### src/rtl/control_unit.sv
`default_nettype none
// ============================================================================
// Module      : control_unit
// Description : Multi-cycle instruction sequencer (fetch T0-T2, execute T3-T7)
//               with registered control outputs and stop/halt handling.
// Revision    : 1.0
// ============================================================================
module control_unit (
  input  logic        clk,
  input  logic        clr,
  input  logic [31:0] IR,
  input  logic        CON,
  input  logic        stop,
  output logic        run,
  output logic        PCout, Zlowout, Zhighout, MDRout, Cout, In_Portout, LOout, HIout,
  output logic        MARIn, ZIn, PCIn, MDRIn, IRIn, YIn, IncPC, HiIn, LoIn, CIn, InIn, OutIn,
  output logic        Gra, Grb, Grc, Rin, Rout, BAout,
  output logic        read, write,
  output logic [4:0]  alu_op
);

  typedef enum logic [3:0] {
    S_RESET, S_T0, S_T1, S_T2, S_T3, S_T4, S_T5, S_T6, S_T7, S_HALT
  } state_t;

  localparam logic [4:0] c_OP_LD   = 5'b00000;
  localparam logic [4:0] c_OP_LDI  = 5'b00001;
  localparam logic [4:0] c_OP_ST   = 5'b00010;
  localparam logic [4:0] c_OP_ADD  = 5'b00011;
  localparam logic [4:0] c_OP_SUB  = 5'b00100;
  localparam logic [4:0] c_OP_AND  = 5'b00101;
  localparam logic [4:0] c_OP_OR   = 5'b00110;
  localparam logic [4:0] c_OP_ADDI = 5'b01100;
  localparam logic [4:0] c_OP_BR   = 5'b10011;
  localparam logic [4:0] c_OP_IN   = 5'b10101;
  localparam logic [4:0] c_OP_OUT  = 5'b10110;
  localparam logic [4:0] c_OP_MFHI = 5'b10111;
  localparam logic [4:0] c_OP_MFLO = 5'b11000;
  localparam logic [4:0] c_OP_HALT = 5'b11010;

  typedef struct packed {
    logic       run;
    logic [4:0] alu_op;
    logic PCout, Zlowout, Zhighout, MDRout, Cout, In_Portout, LOout, HIout;
    logic MARIn, ZIn, PCIn, MDRIn, IRIn, YIn, IncPC, HiIn, LoIn, CIn, InIn, OutIn;
    logic Gra, Grb, Grc, Rin, Rout, BAout;
    logic read, write;
  } ctrl_t;

  state_t     r_state;
  logic [4:0] r_opcode;
  logic       r_con;
  ctrl_t      r_ctrl;

  state_t     w_state_nxt;
  logic [4:0] w_op_nxt;
  logic       w_con_nxt;
  logic       w_unused_ir;

  function automatic logic f_is_alu(input logic [4:0] op);
    return (op == c_OP_ADD) || (op == c_OP_SUB) || (op == c_OP_AND) || (op == c_OP_OR);
  endfunction

  function automatic logic f_is_imm(input logic [4:0] op);
    return (op == c_OP_ADDI) || (op == c_OP_LDI);
  endfunction

  function automatic logic f_is_mem(input logic [4:0] op);
    return (op == c_OP_LD) || (op == c_OP_ST);
  endfunction

  // Every opcode that is not a multi-step instruction (including undefined ones) ends at T3.
  function automatic logic f_ends_t3(input logic [4:0] op);
    return !(f_is_alu(op) || f_is_imm(op) || f_is_mem(op) || (op == c_OP_BR));
  endfunction

  function automatic state_t f_next(input state_t s, input logic [4:0] op,
                                    input logic [4:0] ir_op, input logic stp);
    state_t last;
    last = stp ? S_HALT : S_T0;
    case (s)
      S_RESET: f_next = S_T0;
      S_T0:    f_next = S_T1;
      S_T1:    f_next = S_T2;
      S_T2:    f_next = (ir_op == c_OP_HALT) ? S_HALT : S_T3;
      S_T3:    f_next = f_ends_t3(op) ? last : S_T4;
      S_T4:    f_next = S_T5;
      S_T5:    f_next = (f_is_alu(op) || f_is_imm(op)) ? last : S_T6;
      S_T6:    f_next = (op == c_OP_BR) ? last : S_T7;
      S_T7:    f_next = last;
      S_HALT:  f_next = S_HALT;
      default: f_next = S_RESET;
    endcase
  endfunction

  function automatic ctrl_t f_ctrl(input state_t s, input logic [4:0] op, input logic con);
    ctrl_t c;
    c     = '0;
    c.run = (s != S_RESET) && (s != S_HALT);
    case (s)
      S_T0: begin c.PCout = 1'b1; c.MARIn = 1'b1; c.IncPC = 1'b1; c.ZIn = 1'b1; end
      S_T1: begin c.Zlowout = 1'b1; c.PCIn = 1'b1; c.read = 1'b1; c.MDRIn = 1'b1; end
      S_T2: begin c.MDRout = 1'b1; c.IRIn = 1'b1; end
      S_T3: begin
        case (op)
          c_OP_ADD, c_OP_SUB, c_OP_AND, c_OP_OR, c_OP_ADDI:
                     begin c.Grb = 1'b1; c.Rout = 1'b1; c.YIn = 1'b1; end
          c_OP_LDI, c_OP_LD, c_OP_ST:
                     begin c.Grb = 1'b1; c.BAout = 1'b1; c.YIn = 1'b1; end
          c_OP_BR:   begin c.Gra = 1'b1; c.Rout = 1'b1; end
          c_OP_IN:   begin c.In_Portout = 1'b1; c.Gra = 1'b1; c.Rin = 1'b1; end
          c_OP_OUT:  begin c.Gra = 1'b1; c.Rout = 1'b1; c.OutIn = 1'b1; end
          c_OP_MFHI: begin c.HIout = 1'b1; c.Gra = 1'b1; c.Rin = 1'b1; end
          c_OP_MFLO: begin c.LOout = 1'b1; c.Gra = 1'b1; c.Rin = 1'b1; end
          default: ;
        endcase
      end
      S_T4: begin
        if (f_is_alu(op)) begin
          c.Grc = 1'b1; c.Rout = 1'b1; c.ZIn = 1'b1; c.alu_op = op;
        end else if (f_is_imm(op) || f_is_mem(op)) begin
          c.Cout = 1'b1; c.ZIn = 1'b1; c.alu_op = c_OP_ADD;
        end else if (op == c_OP_BR) begin
          c.PCout = 1'b1; c.YIn = 1'b1;
        end
      end
      S_T5: begin
        if (f_is_alu(op) || f_is_imm(op)) begin
          c.Zlowout = 1'b1; c.Gra = 1'b1; c.Rin = 1'b1;
        end else if (f_is_mem(op)) begin
          c.Zlowout = 1'b1; c.MARIn = 1'b1;
        end else if (op == c_OP_BR) begin
          c.Cout = 1'b1; c.ZIn = 1'b1; c.alu_op = c_OP_ADD;
        end
      end
      S_T6: begin
        if (op == c_OP_LD) begin
          c.read = 1'b1; c.MDRIn = 1'b1;
        end else if (op == c_OP_ST) begin
          c.Gra = 1'b1; c.Rout = 1'b1; c.MDRIn = 1'b1;
        end else if ((op == c_OP_BR) && con) begin
          c.Zlowout = 1'b1; c.PCIn = 1'b1;
        end
      end
      S_T7: begin
        if (op == c_OP_LD) begin
          c.MDRout = 1'b1; c.Gra = 1'b1; c.Rin = 1'b1;
        end else if (op == c_OP_ST) begin
          c.write = 1'b1;
        end
      end
      default: ;
    endcase
    return c;
  endfunction

  // Outputs are registered from the next state so they line up with r_state.
  assign w_op_nxt    = (r_state == S_T2) ? IR[31:27] : r_opcode;
  assign w_con_nxt   = (r_state == S_T3) ? CON : r_con;
  assign w_state_nxt = f_next(r_state, r_opcode, IR[31:27], stop);
  assign w_unused_ir = ^IR[26:0];

  always_ff @(posedge clk or posedge clr) begin
    if (clr) begin
      r_state  <= S_RESET;
      r_opcode <= 5'b00000;
      r_con    <= 1'b0;
      r_ctrl   <= '0;
    end else begin
      r_state  <= w_state_nxt;
      r_opcode <= w_op_nxt;
      r_con    <= w_con_nxt;
      r_ctrl   <= f_ctrl(w_state_nxt, w_op_nxt, w_con_nxt);
    end
  end

  assign run        = r_ctrl.run;
  assign alu_op     = r_ctrl.alu_op;
  assign PCout      = r_ctrl.PCout;
  assign Zlowout    = r_ctrl.Zlowout;
  assign Zhighout   = r_ctrl.Zhighout;
  assign MDRout     = r_ctrl.MDRout;
  assign Cout       = r_ctrl.Cout;
  assign In_Portout = r_ctrl.In_Portout;
  assign LOout      = r_ctrl.LOout;
  assign HIout      = r_ctrl.HIout;
  assign MARIn      = r_ctrl.MARIn;
  assign ZIn        = r_ctrl.ZIn;
  assign PCIn       = r_ctrl.PCIn;
  assign MDRIn      = r_ctrl.MDRIn;
  assign IRIn       = r_ctrl.IRIn;
  assign YIn        = r_ctrl.YIn;
  assign IncPC      = r_ctrl.IncPC;
  assign HiIn       = r_ctrl.HiIn;
  assign LoIn       = r_ctrl.LoIn;
  assign CIn        = r_ctrl.CIn;
  assign InIn       = r_ctrl.InIn;
  assign OutIn      = r_ctrl.OutIn;
  assign Gra        = r_ctrl.Gra;
  assign Grb        = r_ctrl.Grb;
  assign Grc        = r_ctrl.Grc;
  assign Rin        = r_ctrl.Rin;
  assign Rout       = r_ctrl.Rout;
  assign BAout      = r_ctrl.BAout;
  assign read       = r_ctrl.read;
  assign write      = r_ctrl.write;

endmodule
`default_nettype wire
### config.mk
export PLATFORM = ihp-sg13g2
export DESIGN_NAME = control_unit
export DESIGN_NICKNAME = d
export VERILOG_FILES = /design/src/rtl/control_unit.sv
export SDC_FILE = /design/constraint.sdc
export NUM_CORES = 1
export LEC_CHECK = 0
export ABC_CLOCK_PERIOD_IN_PS = 2500
export BUFFER_PORTS_ARGS = -buffer_cell sg13g2_buf_2
export CAP_MARGIN = 20
export CORE_ASPECT_RATIO = 2
export CORE_UTILIZATION = 29
export DETAILED_ROUTE_END_ITERATION = 6
export GPL_TIMING_DRIVEN = 0
export PLACE_DENSITY_LB_ADDON = 0.25
export SLEW_MARGIN = 20
export SYNTH_ARGS = -nofsm -noshare
export SYNTH_HDL_FRONTEND = slang
export SYNTH_SLANG_ARGS = --single-unit
### constraint.sdc
create_clock -name clk -period 2.5 [get_ports clk]
set_input_delay 0.5 -clock clk [delete_from_list [all_inputs] [get_ports clk]]
set_output_delay 0.5 -clock clk [all_outputs]
set_load 0.01 [all_outputs]
# ---- Yosys cells after proc, flatten, opt, wreduce, memory -nomap -nowiden
# Cells that the tools add are included.
dict set report op_classes {
  n_eq_ne 39
  n_mux 63
  n_reduce_logical 26
}
# operator count
set ops {}
lappend ops {{$pmux 4 s10} 1}
lappend ops {{$mux 1} 36}
lappend ops {{$eq 5x5->1 const B} 7}
lappend ops {{$eq 4x3->1 const B} 8}
lappend ops {{$eq 5x3->1 const B} 6}
lappend ops {{$eq 5x2->1 const B} 4}
lappend ops {{$mux 4} 5}
lappend ops {{$mux 5} 4}
lappend ops {{$eq 4x2->1 const B} 4}
lappend ops {{$logic_or 1x1->1} 15}
lappend ops {{$eq 4x4->1 const B} 3}
lappend ops {{$pmux 1 s2} 6}
lappend ops {{$pmux 1 s3} 4}
lappend ops {{$eq 5x1->1 const B} 2}
lappend ops {{$eq 5x4->1 const B} 2}
lappend ops {{$logic_not 5->1} 2}
lappend ops {{$pmux 5 s2} 1}
lappend ops {{$eq 4x1->1 const B} 2}
lappend ops {{$reduce_or 8->1} 1}
lappend ops {{$reduce_or 7->1} 1}
lappend ops {{$mux 2} 3}
lappend ops {{$reduce_or 3->1} 2}
lappend ops {{$reduce_or 5->1} 1}
lappend ops {{$logic_not 4->1} 1}
lappend ops {{6 further kinds} 7}
dict set report word_totals {
  ff_bits 39
  out_inout_bits 34
  wordCells 156
}

# ---- Longest topological paths before layout
# Gate-level depths: netlist (run 1).
dict set report depth {
  depth_word 11
  depth_mapped 8
}

# ---- Worst setup path after synthesis (run 1)
# OpenSTA, ideal clock, no wires.
dict set report synth_timing {
  path_kind {input port to flip-flop}
  from {input port IR[28]}
  to {register r_ctrl, in the netlist alu_op[0]}
  setup_ns 0.117
  arrival_time_ns 1.259
  required_ns 2.383
  path_slack_ns 1.124
  cell_stages 6
  path_buffers 1
  cell_sequence {buf_2 nand2_1 xnor2_1 mux2_1 nor4_2 a21o_1}
}
dict set report synth_via {
  elab_chain_cells 8
  elab_cells_between_ends 28
  cone_classes {11 x eq/ne; 9 x mux; 8 x reduce/logical}
}
# element line
set synth_rtl {}
lappend synth_rtl {{from (decl)} 11} ;# input logic [31:0] IR,
lappend synth_rtl {{branches (longest 7 deep; another with $pmux 4 s10)} --}
lappend synth_rtl {{$pmux 5 s2 (*)} 100} ;# case (s)
lappend synth_rtl {{to (signal assigned)} 173} ;# r_ctrl <= f_ctrl(w_state_nxt, w_op_nxt, w_con_nxt);
lappend synth_rtl {{to (decl)} 53} ;# ctrl_t r_ctrl;
# Every way passes the cells marked *.

# ---- Final worst setup path (run 1)
dict set report layout_timing {
  from {register r_state[3]}
  to {register r_ctrl, in the netlist ZIn}
}
dict set report layout_via {
  elab_chain_cells 9
  elab_cells_between_ends 37
  cone_classes {20 x eq/ne; 8 x mux; 9 x reduce/logical}
}
# element line
set layout_rtl {}
lappend layout_rtl {{from (decl)} 50} ;# state_t r_state;
lappend layout_rtl {{from (signal assigned)} 170} ;# r_state <= w_state_nxt;
lappend layout_rtl {{$eq 4x2->1 (*)} 158} ;# assign w_op_nxt = (r_state == S_T2) ? IR[31:27] : r_opcode;
lappend layout_rtl {{$mux 5 (*)} 158}
lappend layout_rtl {{via w_op_nxt[3]} 56} ;# logic [4:0] w_op_nxt;
lappend layout_rtl {{$eq 5x2->1 / $eq 5x3->1 (equally long branches)} 61} ;# return (op == c_OP_ADD) || (op == c_OP_SUB) || (op == c_OP_AND) || (op == c_OP_OR);
lappend layout_rtl {{$logic_or 1x1->1 (3 in series)} 61}
lappend layout_rtl {{$logic_or 1x1->1} 128} ;# if (f_is_alu(op) || f_is_imm(op)) begin
lappend layout_rtl {{$mux 2} 128}
lappend layout_rtl {{$pmux 1 s3 (*)} 100}
# Mark *: on every way through the listed nets, which the timed path passes. The rest lies on a longest branch.

==> results of run 1 <==
## synthesized netlist by cell type (4+ instances only)
master / instances
inv_1: 17
nor4_1: 6
nor2_1: 18
or2_1: 7
a21o_1: 12
a21oi_1: 6
nor3_1: 10
o21ai_1: 19
nand2b_1: 10
and2_1: 6
buf_8: 5
nand2_1: 14
buf_1: 8
nand3b_1: 4
nor2b_1: 4
mux2_1: 8
a221oi_1: 5
a22oi_1: 5
dfrbpq_1: 37
## worst paths after layout
kind,from,to,slack (ns)
max in group asynchronous,clr,IncPC,1.22
worst min-delay path,r_con,r_con,0.33
worst min register to register,r_con,r_con,0.33
worst max-delay path,r_state[3],ZIn,0.59
min in group asynchronous,clr,r_state[2],0.72
worst max register to register,r_state[3],ZIn,0.59
## per-layer routing
| metal | up-vias | global-route usage |
|---|---|---|
| Metal5 | - | 0 |
| Metal4 | 0 | 0.00608 |
| Metal3 | 85 | 0.0627 |
| Metal2 | 836 | 0.171 |
| Metal1 | 928 | - |
## placed cells by master (no fill, tap or decap), types with 3 or more instances in the layout
cell type	instances
dfrbpq_1	37
buf_2	35
buf_1	24
inv_1	20
o21ai_1	19
nor2_1	18
buf_8	14
nand2_1	14
a21o_1	12
nor3_1	10
nand2b_1	10
mux2_1	8
or2_1	7
tielo	7
and2_1	6
a21oi_1	6
nor4_1	6
a221oi_1	5
a22oi_1	5
nor2b_1	4
nand3b_1	4
nand4_1	3
nand3_1	3
## stage by stage
| stage | util | power, mW | instances | worst slack (ns) | hold WS [ns] |
|---|---|---|---|---|---|
| 3_3_place_gp | 0.323 | 2.03 | 264 | 0.746 | 0.334 |
| 6_report | 0.350 | 2.48 | 292 | 0.589 | 0.335 |
| 4_1_cts | 0.350 | 2.50 | 292 | 0.579 | 0.342 |
| 5_1_grt | 0.350 | 2.63 | 292 | 0.446 | 0.353 |
| 3_5_place_dp | 0.332 | 2.07 | 280 | 0.599 | 0.327 |
| 2_1_floorplan | - | 1.77 | 230 | 1.12 | 0.301 |
## critical path, delay by kind of cell (launching register included)
| family | cells | cell delay [ns] |
|---|---|---|
| compound gates | 1 | 0.06 |
| buf+inv | 4 | 0.45 |
| flops | 1 | 0.18 |
| mux | 1 | 0.23 |
| simple gates | 4 | 0.85 |
## cells by family (layout without fill, tap and decap cells)
kind of cell           Yosys count  count (layout)  share of synthesized area
AND/OR/NAND/NOR                 96              96                      0.239
AO/OA/AOI/OAI                   47              47                      0.136
buffers and inverters           33              95                     0.0905
other                            1               7                    0.00195
multiplexers                     8               8                     0.0389
XOR/XNOR                         2               2                    0.00778
flip-flops                      37              37                      0.486
## power groups by stage
stage	clock network, mW	logic [mW]	registers, mW
after floorplan	0	0.647	1.12
after global placement	0	0.906	1.12
after detailed placement	0	0.952	1.11
after CTS	0.435	0.959	1.11
after global routing	0.463	1.05	1.12
final	0.424	0.951	1.11
## layout make-up
class | instances | share of cell area
clock buffers | 9 | 0.0480
tie cells | 7 | 0.0115
flip-flops and latches | 37 | 0.409
plain buffers | 16 | 0.0553
clock inverters | 3 | 0.00369
multi-input cells | 153 | 0.355
repair buffers | 50 | 0.0959
inverters | 17 | 0.0209
==> key figures, run 1 <==
Cells and area
  – Share of cells above drive strength 1: 0.195
  – Fill cells: 850
  – Post-route design area: 4430 um^2
  – Sequential cell area: between 1500 and 2000 um^2
  – Area growth, synth to finish: 18.7%
  – Area of the multi-input gates: 1570 um^2
  – Nets: roughly 330
  – Top reg by flops: r_opcode
  – Largest register FFs: 5
  – ANT cells: 0

Pwr
  – Gate power share: 0.383
  – Sequential cell fraction of total power: 0.446
  – Psw: about 0.74 mW
  – Switch share: 0.297
  – Static leakage power: 535 nW
  – Pwr/cell area: 560 nW/um^2
  – Peak VDD IR: 0.00287 V
  – Clock power share: 0.171
  – Int Pwr: 1.74 mW

STA
  – Clock skew: about 0.0034 ns
  – Final period util: 0.764
  – Min Tclk post-route: roughly 1.9 ns
  – Setup total negative slack: 0 ns
  – Max-fanout violation count: 0
  – Final number of setup-violating endpoints: 0
  – Slew Limit Fails: 0
  – Unrepaired setup endpoints after global routing: false
  – Fmax: approximately 520 MHz
  – Worst Tran Pin Value: 0.341 ns
  – Fin. Hold Viols: 0
  – Slew margin rel.: 0.864

Worst setup path
  – Slowest CP cell: nor4_2
  – Worst r2r path cells: 10
  – Max incr delay on CP: around 0.32 ns
  – CP endpoint kind: register
  – Arr. time, crit path: slightly below 2 ns
  – Worst-path maximum fanout: 8
  – Crit-path cells: buf_8, buf_1, or2_1, buf_8, buf_1, nor2_2, mux2_1, nor4_2, nor3_1, o21ai_1
  – Critical path data required time: roughly 2.5 ns
  – Crit path kind: register to register
  – Setup crit start kind: register

Logic synthesis
  – Synth Instances: 224
  – Top cell type's share of synthesized area: 0.486
  – Synth area leaders: dfrbpq_1, o21ai_1, a21o_1, mux2_1, nor2_1
  – Sequential area share after synthesis: 0.486
  – Mapped Area: around 3700 um^2
  – Seq cells post-synth: 37
  – Synth Flop Type: dfrbpq_1
  – Mean Syn Cell Area: around 17 um^2
  – Cell taking the most area after synthesis: dfrbpq_1
  – Synth cell types: 35
  – Warnings, synthesis: 1

Global routing
  – Global-route wire length before repair: about 13,000 um
  – GRT Util Overall: 0.0559
  – Initial antenna violation count: 0
  – Vias in the first global route: approximately 1,800
  – Grt total ovfl: 0
  – Pin count of the biggest net entering global routing: 9

Floorplan
  – Die X: ~120 um
  – Tapcells: 0
  – I/O pins: 70
  – Chip Height: about 200 um
  – Cell Rows: 42
  – Starting Density: 0.295
  – Die ar.: about 23,000 um^2
  – Core region area: 12,700 um^2

Outcome
  – Status: completed

Route
  – WL per Instance: just under 30 um
  – DR vias/cell: roughly 6.3
  – Metal2 wire length: ~4700 um
  – Total number of vias: ~1,800
  – Initial DRC Count: between 100 and 150
  – DRC viols: 0
  – Final WL: around 8600 um
  – Routed wl Metal4: 1060 um
  – Metal3 WL: 2810 um
  – Detail Route Antenna Nets: 0
  – Top sig layer: Metal4
  – 1st-pass router iterations: 4

Placed design
  – Port buffer count: 34
  – RD Place Congestion: 0.486
  – Hpwl dp: about 7000 um
  – Area after DPL: around 4200 um^2

CTS
  – Post_cts resized: 0
  – # hold bufs at CTS: 0
  – CTS H-tree depth: 3
  – Post-CTS setup buffer count: 0
  – Clk sinks: 37
  – Max Buffers Root-to-Sink: 2
  – CTS clk-pin slew, worst paths: ~0.030 ns
  – Clock latency on the worst-skew pair: ~0.17 ns
  – Num CTS Buffers: 9
  – CTS Root Cell: buf_8
  – CTS tree: done

Job
  – Max_cap viols: 0

Min path
  – Hold path cells: 1
  – HP Class: register to register
Power figures use the tool's default switching activity.
==> run 2, diff against run 1 <==
--- a/config.mk
+++ b/config.mk
@@ -5,7 +5,8 @@
 export SDC_FILE = /design/constraint.sdc
 export NUM_CORES = 1
 export LEC_CHECK = 0
-export ABC_CLOCK_PERIOD_IN_PS = 2500
+export ABC_AREA = 1
+export ABC_CLOCK_PERIOD_IN_PS = 1600
 export BUFFER_PORTS_ARGS = -buffer_cell sg13g2_buf_2
 export CAP_MARGIN = 20
 export CORE_ASPECT_RATIO = 2
==> constraint.sdc (replaced) <==
create_clock -name clk -period 1.6 [get_ports clk]
set_input_delay 0.32 -clock clk [delete_from_list [all_inputs] [get_ports clk]]
set_output_delay 0.32 -clock clk [all_outputs]
set_load 0.01 [all_outputs]
==> key figures, run 2 <==
Outcome
  – Status: completed

STA
  – Max-fanout violation count: 0 (unchanged)
  – Slew Limit Fails: 0 (unchanged)
  – PnR worst setup slack: 0.124 ns (-0.465 ns)
  – Min Tclk post-route: 1.48 ns (-0.435 ns)
  – Unrepaired setup endpoints after global routing: false
  – Final number of setup-violating endpoints: 0 (unchanged)
  – Slew margin rel.: 0.901 (+0.0374)
  – Fmax: 678 MHz (+29%)
  – Clock skew: 0.00480 ns (+0.00140 ns)
  – Final period util: 0.922 (+0.158)
  – Worst Tran Pin Value: 0.248 ns (-0.0938 ns)
  – Fin. Hold Viols: 0 (unchanged)

CTS
  – Clock latency on the worst-skew pair: 0.17 ns (about the same)
  – CTS clk-pin slew, worst paths: 0.03 ns (about the same)
  – Clk sinks: 37 (unchanged)
  – Num CTS Buffers: 9 (unchanged)
  – CTS H-tree depth: 3 (unchanged)
  – Max Buffers Root-to-Sink: 2 (unchanged)
  – # hold bufs at CTS: 0 (unchanged)
  – CTS Root Cell: buf_8
  – CTS tree: done

Floorplan
  – Die X: 109 um (-5.1%)
  – Tapcells: 0 (unchanged)
  – Core region area: 10,600 um^2 (-16%)
  – I/O pins: 70 (unchanged)
  – Starting Density: 0.301 (+0.00654)
  – Cell Rows: 38 (-9.5%)
  – Die ar.: 20,100 um^2 (-11%)
  – Chip Height: 184 um (-6.1%)

Logic synthesis
  – Synth cell types: 21 (-40%)
  – Xor-xnor portion of the synthesized cell area: 0 (-0.00778)
  – Cell taking the most area after synthesis: dfrbpq_1
  – Synth area leaders: dfrbpq_1, nand2_1, nand3_1, inv_1, nor2_1
  – Simple logic cell fraction of the synthesized area: 0.301 (+0.0617)
  – Synth Flop Type: dfrbpq_1
  – Sequential area share after synthesis: 0.566 (+0.0804)
  – Synth Instances: 211 (-5.8%)
  – Most common cell in the netlist: nand2_1
  – Post-synthesis mux area share: 0.00567 (-0.0332)
  – Seq cells post-synth: 37 (unchanged)
  – Mapped Area: 3200 um^2 (-14%)
  – Warnings, synthesis: 1 (unchanged)
  – Compound-cell area share of the yosys netlist: 0.0476 (-0.0881)
  – Top cell type's share of synthesized area: 0.566 (+0.0804)
  – Main combinational cell family by area after synthesis: simple AND/OR/NAND/NOR gates
  – Mean Syn Cell Area: 15.2 um^2 (-8.9%)
  – Top post-synthesis cells by count: nand2_1, dfrbpq_1, inv_1

Cells and area
  – Fill cells: 702 (-17%)
  – Post-route design area: 4020 um^2 (-9.1%)
  – Area of the multi-input gates: 1180 um^2 (-25%)
  – Area growth, synth to finish: 25.7%
  – Sequential cell area: 1810 um^2 (about the same)
  – Commonest cells after routing, fill and taps aside: nand2_1, dfrbpq_1, buf_2, inv_1, buf_1
  – Post-Layout Cell Count: 285 (-2.4%)
  – Share of cells above drive strength 1: 0.267 (+0.0715)
  – Top reg by flops: r_opcode
  – Largest register FFs: 5 (unchanged)
  – Nets: 320 (-2.1%)
  – Commonest non-fill, non-tap cell in the layout: nand2_1
  – ANT cells: 0 (unchanged)

Worst setup path
  – FF-to-FF setup slack: 0.12 ns (-0.47 ns)
  – Worst-path maximum fanout: 8 (unchanged)
  – Crit path kind: register to register
  – Critical path data required time: 1.65 ns (-0.88 ns)
  – Worst r2r path cells: 14 (+4)
  – Setup crit start kind: register
  – Start of the worst register-to-register path: r_state[1]
  – Worst setup path end: alu_op[0]
  – Worst Setup SP: r_state[1]
  – RR Endpoint: alu_op[0]
  – Arr. time, crit path: 1.53 ns (-0.42 ns)
  – CP endpoint kind: register

Placed design
  – Port buffer count: 35 (+2.9%)
  – Area after DPL: 3620 um^2 (-14%)
  – Hpwl dp: 5470 um (-21%)
  – Post-Place Setup Slack: -0.223 ns (-0.822 ns)
  – Inst Count DP: 260 (-7.1%)
  – RD Place Congestion: 0.499 (+2.7%)

Route
  – Total number of vias: 1,548 (-16%)
  – Initial DRC Count: 68 (-44%)
  – Detail Route Antenna Nets: 0 (unchanged)
  – WL per Instance: 23.5 um (-20%)
  – Routed wl Metal4: 501 um (-53%)
  – DRC viols: 0 (unchanged)
  – DR vias/cell: 5.43 (-14%)
  – Final WL: 6690 um (-22%)
  – 1st-pass router iterations: 4 (unchanged)
  – Metal3 WL: 2240 um (-20%)
  – Metal2 wire length: 3950 um (-16%)

Global routing
  – Vias in the first global route: 1,499 (-19%)
  – Initial antenna violation count: 0 (unchanged)
  – Pin count of the biggest net entering global routing: 9 (unchanged)
  – GRT Util Overall: 0.0503 (-0.00558)
  – Global-route wire length before repair: 10,300 um (-22%)
  – Grt total ovfl: 0 (unchanged)

Pwr
  – Peak VDD IR: 0.00715 V (+150%)
  – Static leakage power: 429 nW (-20%)
  – Psw: 1.13 mW (+54%)
  – Clock power share: 0.176 (+0.005)
  – Switch share: 0.304 (+0.00742)
  – Gate power share: 0.347 (-0.036)
  – Pwr/cell area: 923 nW/um^2 (+65%)
  – Int Pwr: 2.59 mW (+48%)
  – Sequential cell fraction of total power: 0.478 (+0.032)

Min path
  – HP Class: register to register

Job
  – Max_cap viols: 0 (unchanged)
[run 2: cell types whose count changed after synthesis, sizes merged, moves of 5 or more]
cell,previous run,this run
a21o,12,1
a221oi,5,0
buf,16,8
nor4,7,0
or2,8,0
and2,6,0
o21ai,19,6
nand3,3,23
inv,17,32
nand2b,10,3
nand2,15,55
mux2,8,1
[run 2: power groups by stage]
stage / clock, mW / combinational (mW) / sequential [mW]
6_report: 0.653 / 1.29 / 1.77
5_1_grt: 0.711 / 1.47 / 1.79
4_1_cts: 0.674 / 1.19 / 1.77
3_5_place_dp: 0 / 1.15 / 1.78
3_3_place_gp: 0 / 1.13 / 1.78
2_1_floorplan: 0 / 0.727 / 1.80
[run 2: worst min-delay path by stage]
| stage | start | to | slack, ns | cells after the start |
|---|---|---|---|---|
| 2_1_floorplan | r_con | r_con | 0.30 | 1 |
| 3_3_place_gp | r_con | r_con | 0.32 | 1 |
| 3_5_place_dp | r_con | r_con | 0.32 | 1 |
| 4_1_cts | r_con | r_con | 0.33 | 1 |
| 5_1_grt | r_con | r_con | 0.35 | 1 |
| 6_report | r_con | r_con | 0.33 | 1 |
[run 2: cells by family after synthesis]
family	Yosys count
simple gates	116
buf+inv	40
flops	37
compound gates	16
mux	1
other cells	1
[run 2: worst max-delay path, stage by stage, from the launching register on]
cell      delay, ns
dfrbpq_1       0.23
nand2_2        0.11
inv_4          0.06
nand2_2        0.06
buf_4          0.09
buf_4          0.09
o21ai_1        0.17
inv_2          0.08
nand2_2        0.06
inv_2          0.04
nand2_2        0.04
nand2_2        0.05
a22oi_1        0.11
buf_4          0.13
o21ai_1        0.04
[run 2: area by class of cell]
type,instances,share of cell area
Sequential cell,37,0.451
Tie cell,7,0.0126
Clock buffer,9,0.0528
Clock inverter,3,0.00406
Inverter,32,0.0464
Buffer,8,0.0162
Timing Repair Buffer,56,0.124
Multi-Input combinational cell,133,0.293
[run 2: through the flow]
stage	total power [mW]	hold slack, ns	setup TNS, ns	util
global route	3.98	0.355	0	0.379
detailed placement	2.93	0.323	-2.59	0.341
finish	3.72	0.326	0	0.379
floorplan	2.53	0.298	0	-
global placement	2.90	0.325	0	0.335
CTS	3.63	0.332	0	0.365
[run 2: what timing repair did]
action,in CTS,in global routing
resized for setup,6,11
setup buffers,1,12
pin swaps,1,7
endpoints found under the setup margin,20,17
[run 2: routing by layer]
layer | track usage | up-vias | share of wire
Metal1 | - | 835 | -
Metal2 | 0.160 | 651 | 0.59
Metal5 | 0 | - | 0
Metal3 | 0.0566 | 62 | 0.33
Metal4 | 0 | 0 | 0.075
==> run 3, diff against run 2 <==
--- a/config.mk
+++ b/config.mk
@@ -13,7 +13,7 @@
 export CORE_UTILIZATION = 29
 export DETAILED_ROUTE_END_ITERATION = 6
 export GPL_TIMING_DRIVEN = 0
-export PLACE_DENSITY_LB_ADDON = 0.25
+export PLACE_DENSITY = 0.59
 export SLEW_MARGIN = 20
 export SYNTH_ARGS = -nofsm -noshare
 export SYNTH_HDL_FRONTEND = slang
==> key figures, run 3 (synthesis results as in run 2) <==
Outcome
  – Status: completed

Cells and area
  – Nets: 317 (-0.94%)
  – Top reg by flops: r_opcode
  – Util after Layout: 0.375 (-0.00393)
  – Area growth, synth to finish: 24.4%
  – Commonest cells after routing, fill and taps aside: nand2_1, buf_2, dfrbpq_1, inv_1
  – Largest register FFs: 5 (unchanged)
  – ANT cells: 0 (unchanged)
  – Post-route design area: 3980 um^2 (-1.0%)
  – Share of cells above drive strength 1: 0.259 (-0.00780)
  – Commonest non-fill, non-tap cell in the layout: nand2_1
  – Post-Layout Cell Count: 282 (-1.1%)

Route
  – Final WL: 6460 um (-3.5%)
  – DR vias/cell: 5.28 (-2.7%)
  – Detail Route Antenna Nets: 0 (unchanged)
  – 1st-pass router iterations: 4 (unchanged)
  – Total number of vias: 1,490 (-3.7%)
  – Initial DRC Count: 85 (+25%)
  – WL per Instance: 22.9 um (-2.4%)
  – DRC viols: 0 (unchanged)

STA
  – Hold Slack: 0.331 ns (+0.00524 ns)
  – Slew Limit Fails: 0 (unchanged)
  – Fmax: 678 MHz (about the same)
  – Final period util: 0.922 (about the same)
  – Fin. Hold Viols: 0 (unchanged)
  – Final number of setup-violating endpoints: 0 (unchanged)
  – Min Tclk post-route: 1.48 ns (-0.00000200 ns)
  – Clock skew: 0.00409 ns (-0.000713 ns)
  – Slew margin rel.: 0.908 (+0.00709)
  – Max-fanout violation count: 0 (unchanged)
  – Worst Tran Pin Value: 0.230 ns (-0.0178 ns)

Placed design
  – Area after DPL: 3620 um^2 (unchanged)
  – RD Place Congestion: 0.481 (-3.6%)
  – Hpwl dp: 5270 um (-3.7%)
  – Port buffer count: 35 (unchanged)
  – Inst Count DP: 260 (unchanged)

Floorplan
  – Cell Rows: 38 (unchanged)
  – Die X: 109 um (unchanged)
  – I/O pins: 70 (unchanged)
  – Die ar.: 20,100 um^2 (unchanged)
  – Tapcells: 0 (unchanged)
  – Starting Density: 0.301 (unchanged)
  – Core region area: 10,600 um^2 (unchanged)
  – Chip Height: 184 um (unchanged)

Pwr
  – Peak VDD IR: 0.00593 V (-17%)
  – Total Power: 3.70 mW (-0.38%)
  – Static leakage power: 430 nW (+0.22%)
  – Pwr/cell area: 929 nW/um^2 (+0.67%)

Min path
  – Hold path cells: 1 (unchanged)
  – Worst hold start: r_con
  – HP Class: register to register
  – Hold Path End: r_con

Global routing
  – Grt total ovfl: 0 (unchanged)
  – GRT Util Overall: 0.0487 (-0.00170)
  – Vias in the first global route: 1,486 (-0.87%)
  – Pin count of the biggest net entering global routing: 9 (unchanged)
  – Global-route wire length before repair: 9960 um (-3.6%)
  – Initial antenna violation count: 0 (unchanged)

Worst setup path
  – Worst r2r path cells: 13 (-1)
  – CP endpoint kind: register
  – Setup crit start kind: register
  – Critical path data required time: 1.64 ns (about the same)
  – FF-to-FF setup slack: 0.12 ns (about the same)
  – Crit path kind: register to register
  – Arr. time, crit path: 1.51 ns (-0.02 ns)
  – Worst-path maximum fanout: 8 (unchanged)
  – Start of the worst register-to-register path: r_state[2]
  – RR Endpoint: Gra

CTS
  – Clk sinks: 37 (unchanged)
  – CTS H-tree depth: 3 (unchanged)
  – # hold bufs at CTS: 0 (unchanged)
  – CTS tree: done
  – Max Buffers Root-to-Sink: 2 (unchanged)
  – Num CTS Buffers: 9 (unchanged)
  – CTS Root Cell: buf_8
  – CTS clk-pin slew, worst paths: 0.03 ns (about the same)
  – Clock latency on the worst-skew pair: 0.17 ns (about the same)

Job
  – Max_cap viols: 0 (unchanged)
-- run 3: where the power goes --
group	internal (mW)	total (mW)	switching [mW]
Sequential	1.69	1.78	0.0945
Combinational	0.481	1.27	0.787
Clock	0.417	0.652	0.235
-- run 3: cell type report --
cell class / count / area, um^2
plain buffers: 8 / 65.3
clock buffers: 9 / 212
clock inverters: 3 / 16.3
fillers: 714 / 6640
inverters: 32 / 183
multi-input cells: 133 / 1160
flip-flops and latches: 37 / 1820
tie cells: 7 / 50.8
repair buffers: 53 / 472
-- run 3: what timing repair did --
action | 4_1_cts | 5_1_grt
cloned | 0 | 0
setup buffers | 4 | 6
endpoints found under the setup margin | 20 | 16
pin swaps | 5 | 8
gates resized for setup | 5 | 11
-- run 3: worst max-delay path by stage --
stage	start	end	slack (ns)	cells past startpoint
2_1_floorplan	r_state[2]	ZIn	0.39	12
3_3_place_gp	r_state[2]	Gra	0.06	12
3_5_place_dp	r_state[2]	Gra	-0.19	14
4_1_cts	r_state[1]	ZIn	0.01	13
5_1_grt	r_state[2]	Gra	-0.0006	13
6_report	r_state[2]	Gra	0.12	13
-- run 3: worst max-delay path: stages, from the launching register on --
cell and delay, ns:
dfrbpq_2 0.21, nor2_2 0.09, buf_8 0.10, nand2_2 0.06, buf_4 0.09, buf_4 0.09
o21ai_1 0.13, inv_2 0.08, nand2_2 0.06, inv_2 0.04, nand2_1 0.06, nor3_1 0.05
nor3_1 0.18, nand3_1 0.12
-- run 3: through the flow --
stage	worst slack [ns]	TNS, ns
5_1_grt	-0.000588	-0.000588
4_1_cts	0.0118	0
6_report	0.124	0
3_3_place_gp	0.0574	0
3_5_place_dp	-0.189	-2.14
2_1_floorplan	0.389	0
-- run 3: routing by layer --
metal / up-vias / GRT usage / wire, um
Metal5: - / 0 / 0
Metal4: 0 / 0.000968 / 378
Metal3: 28 / 0.0567 / 2240
Metal2: 637 / 0.151 / 3840
Metal1: 825 / - / -
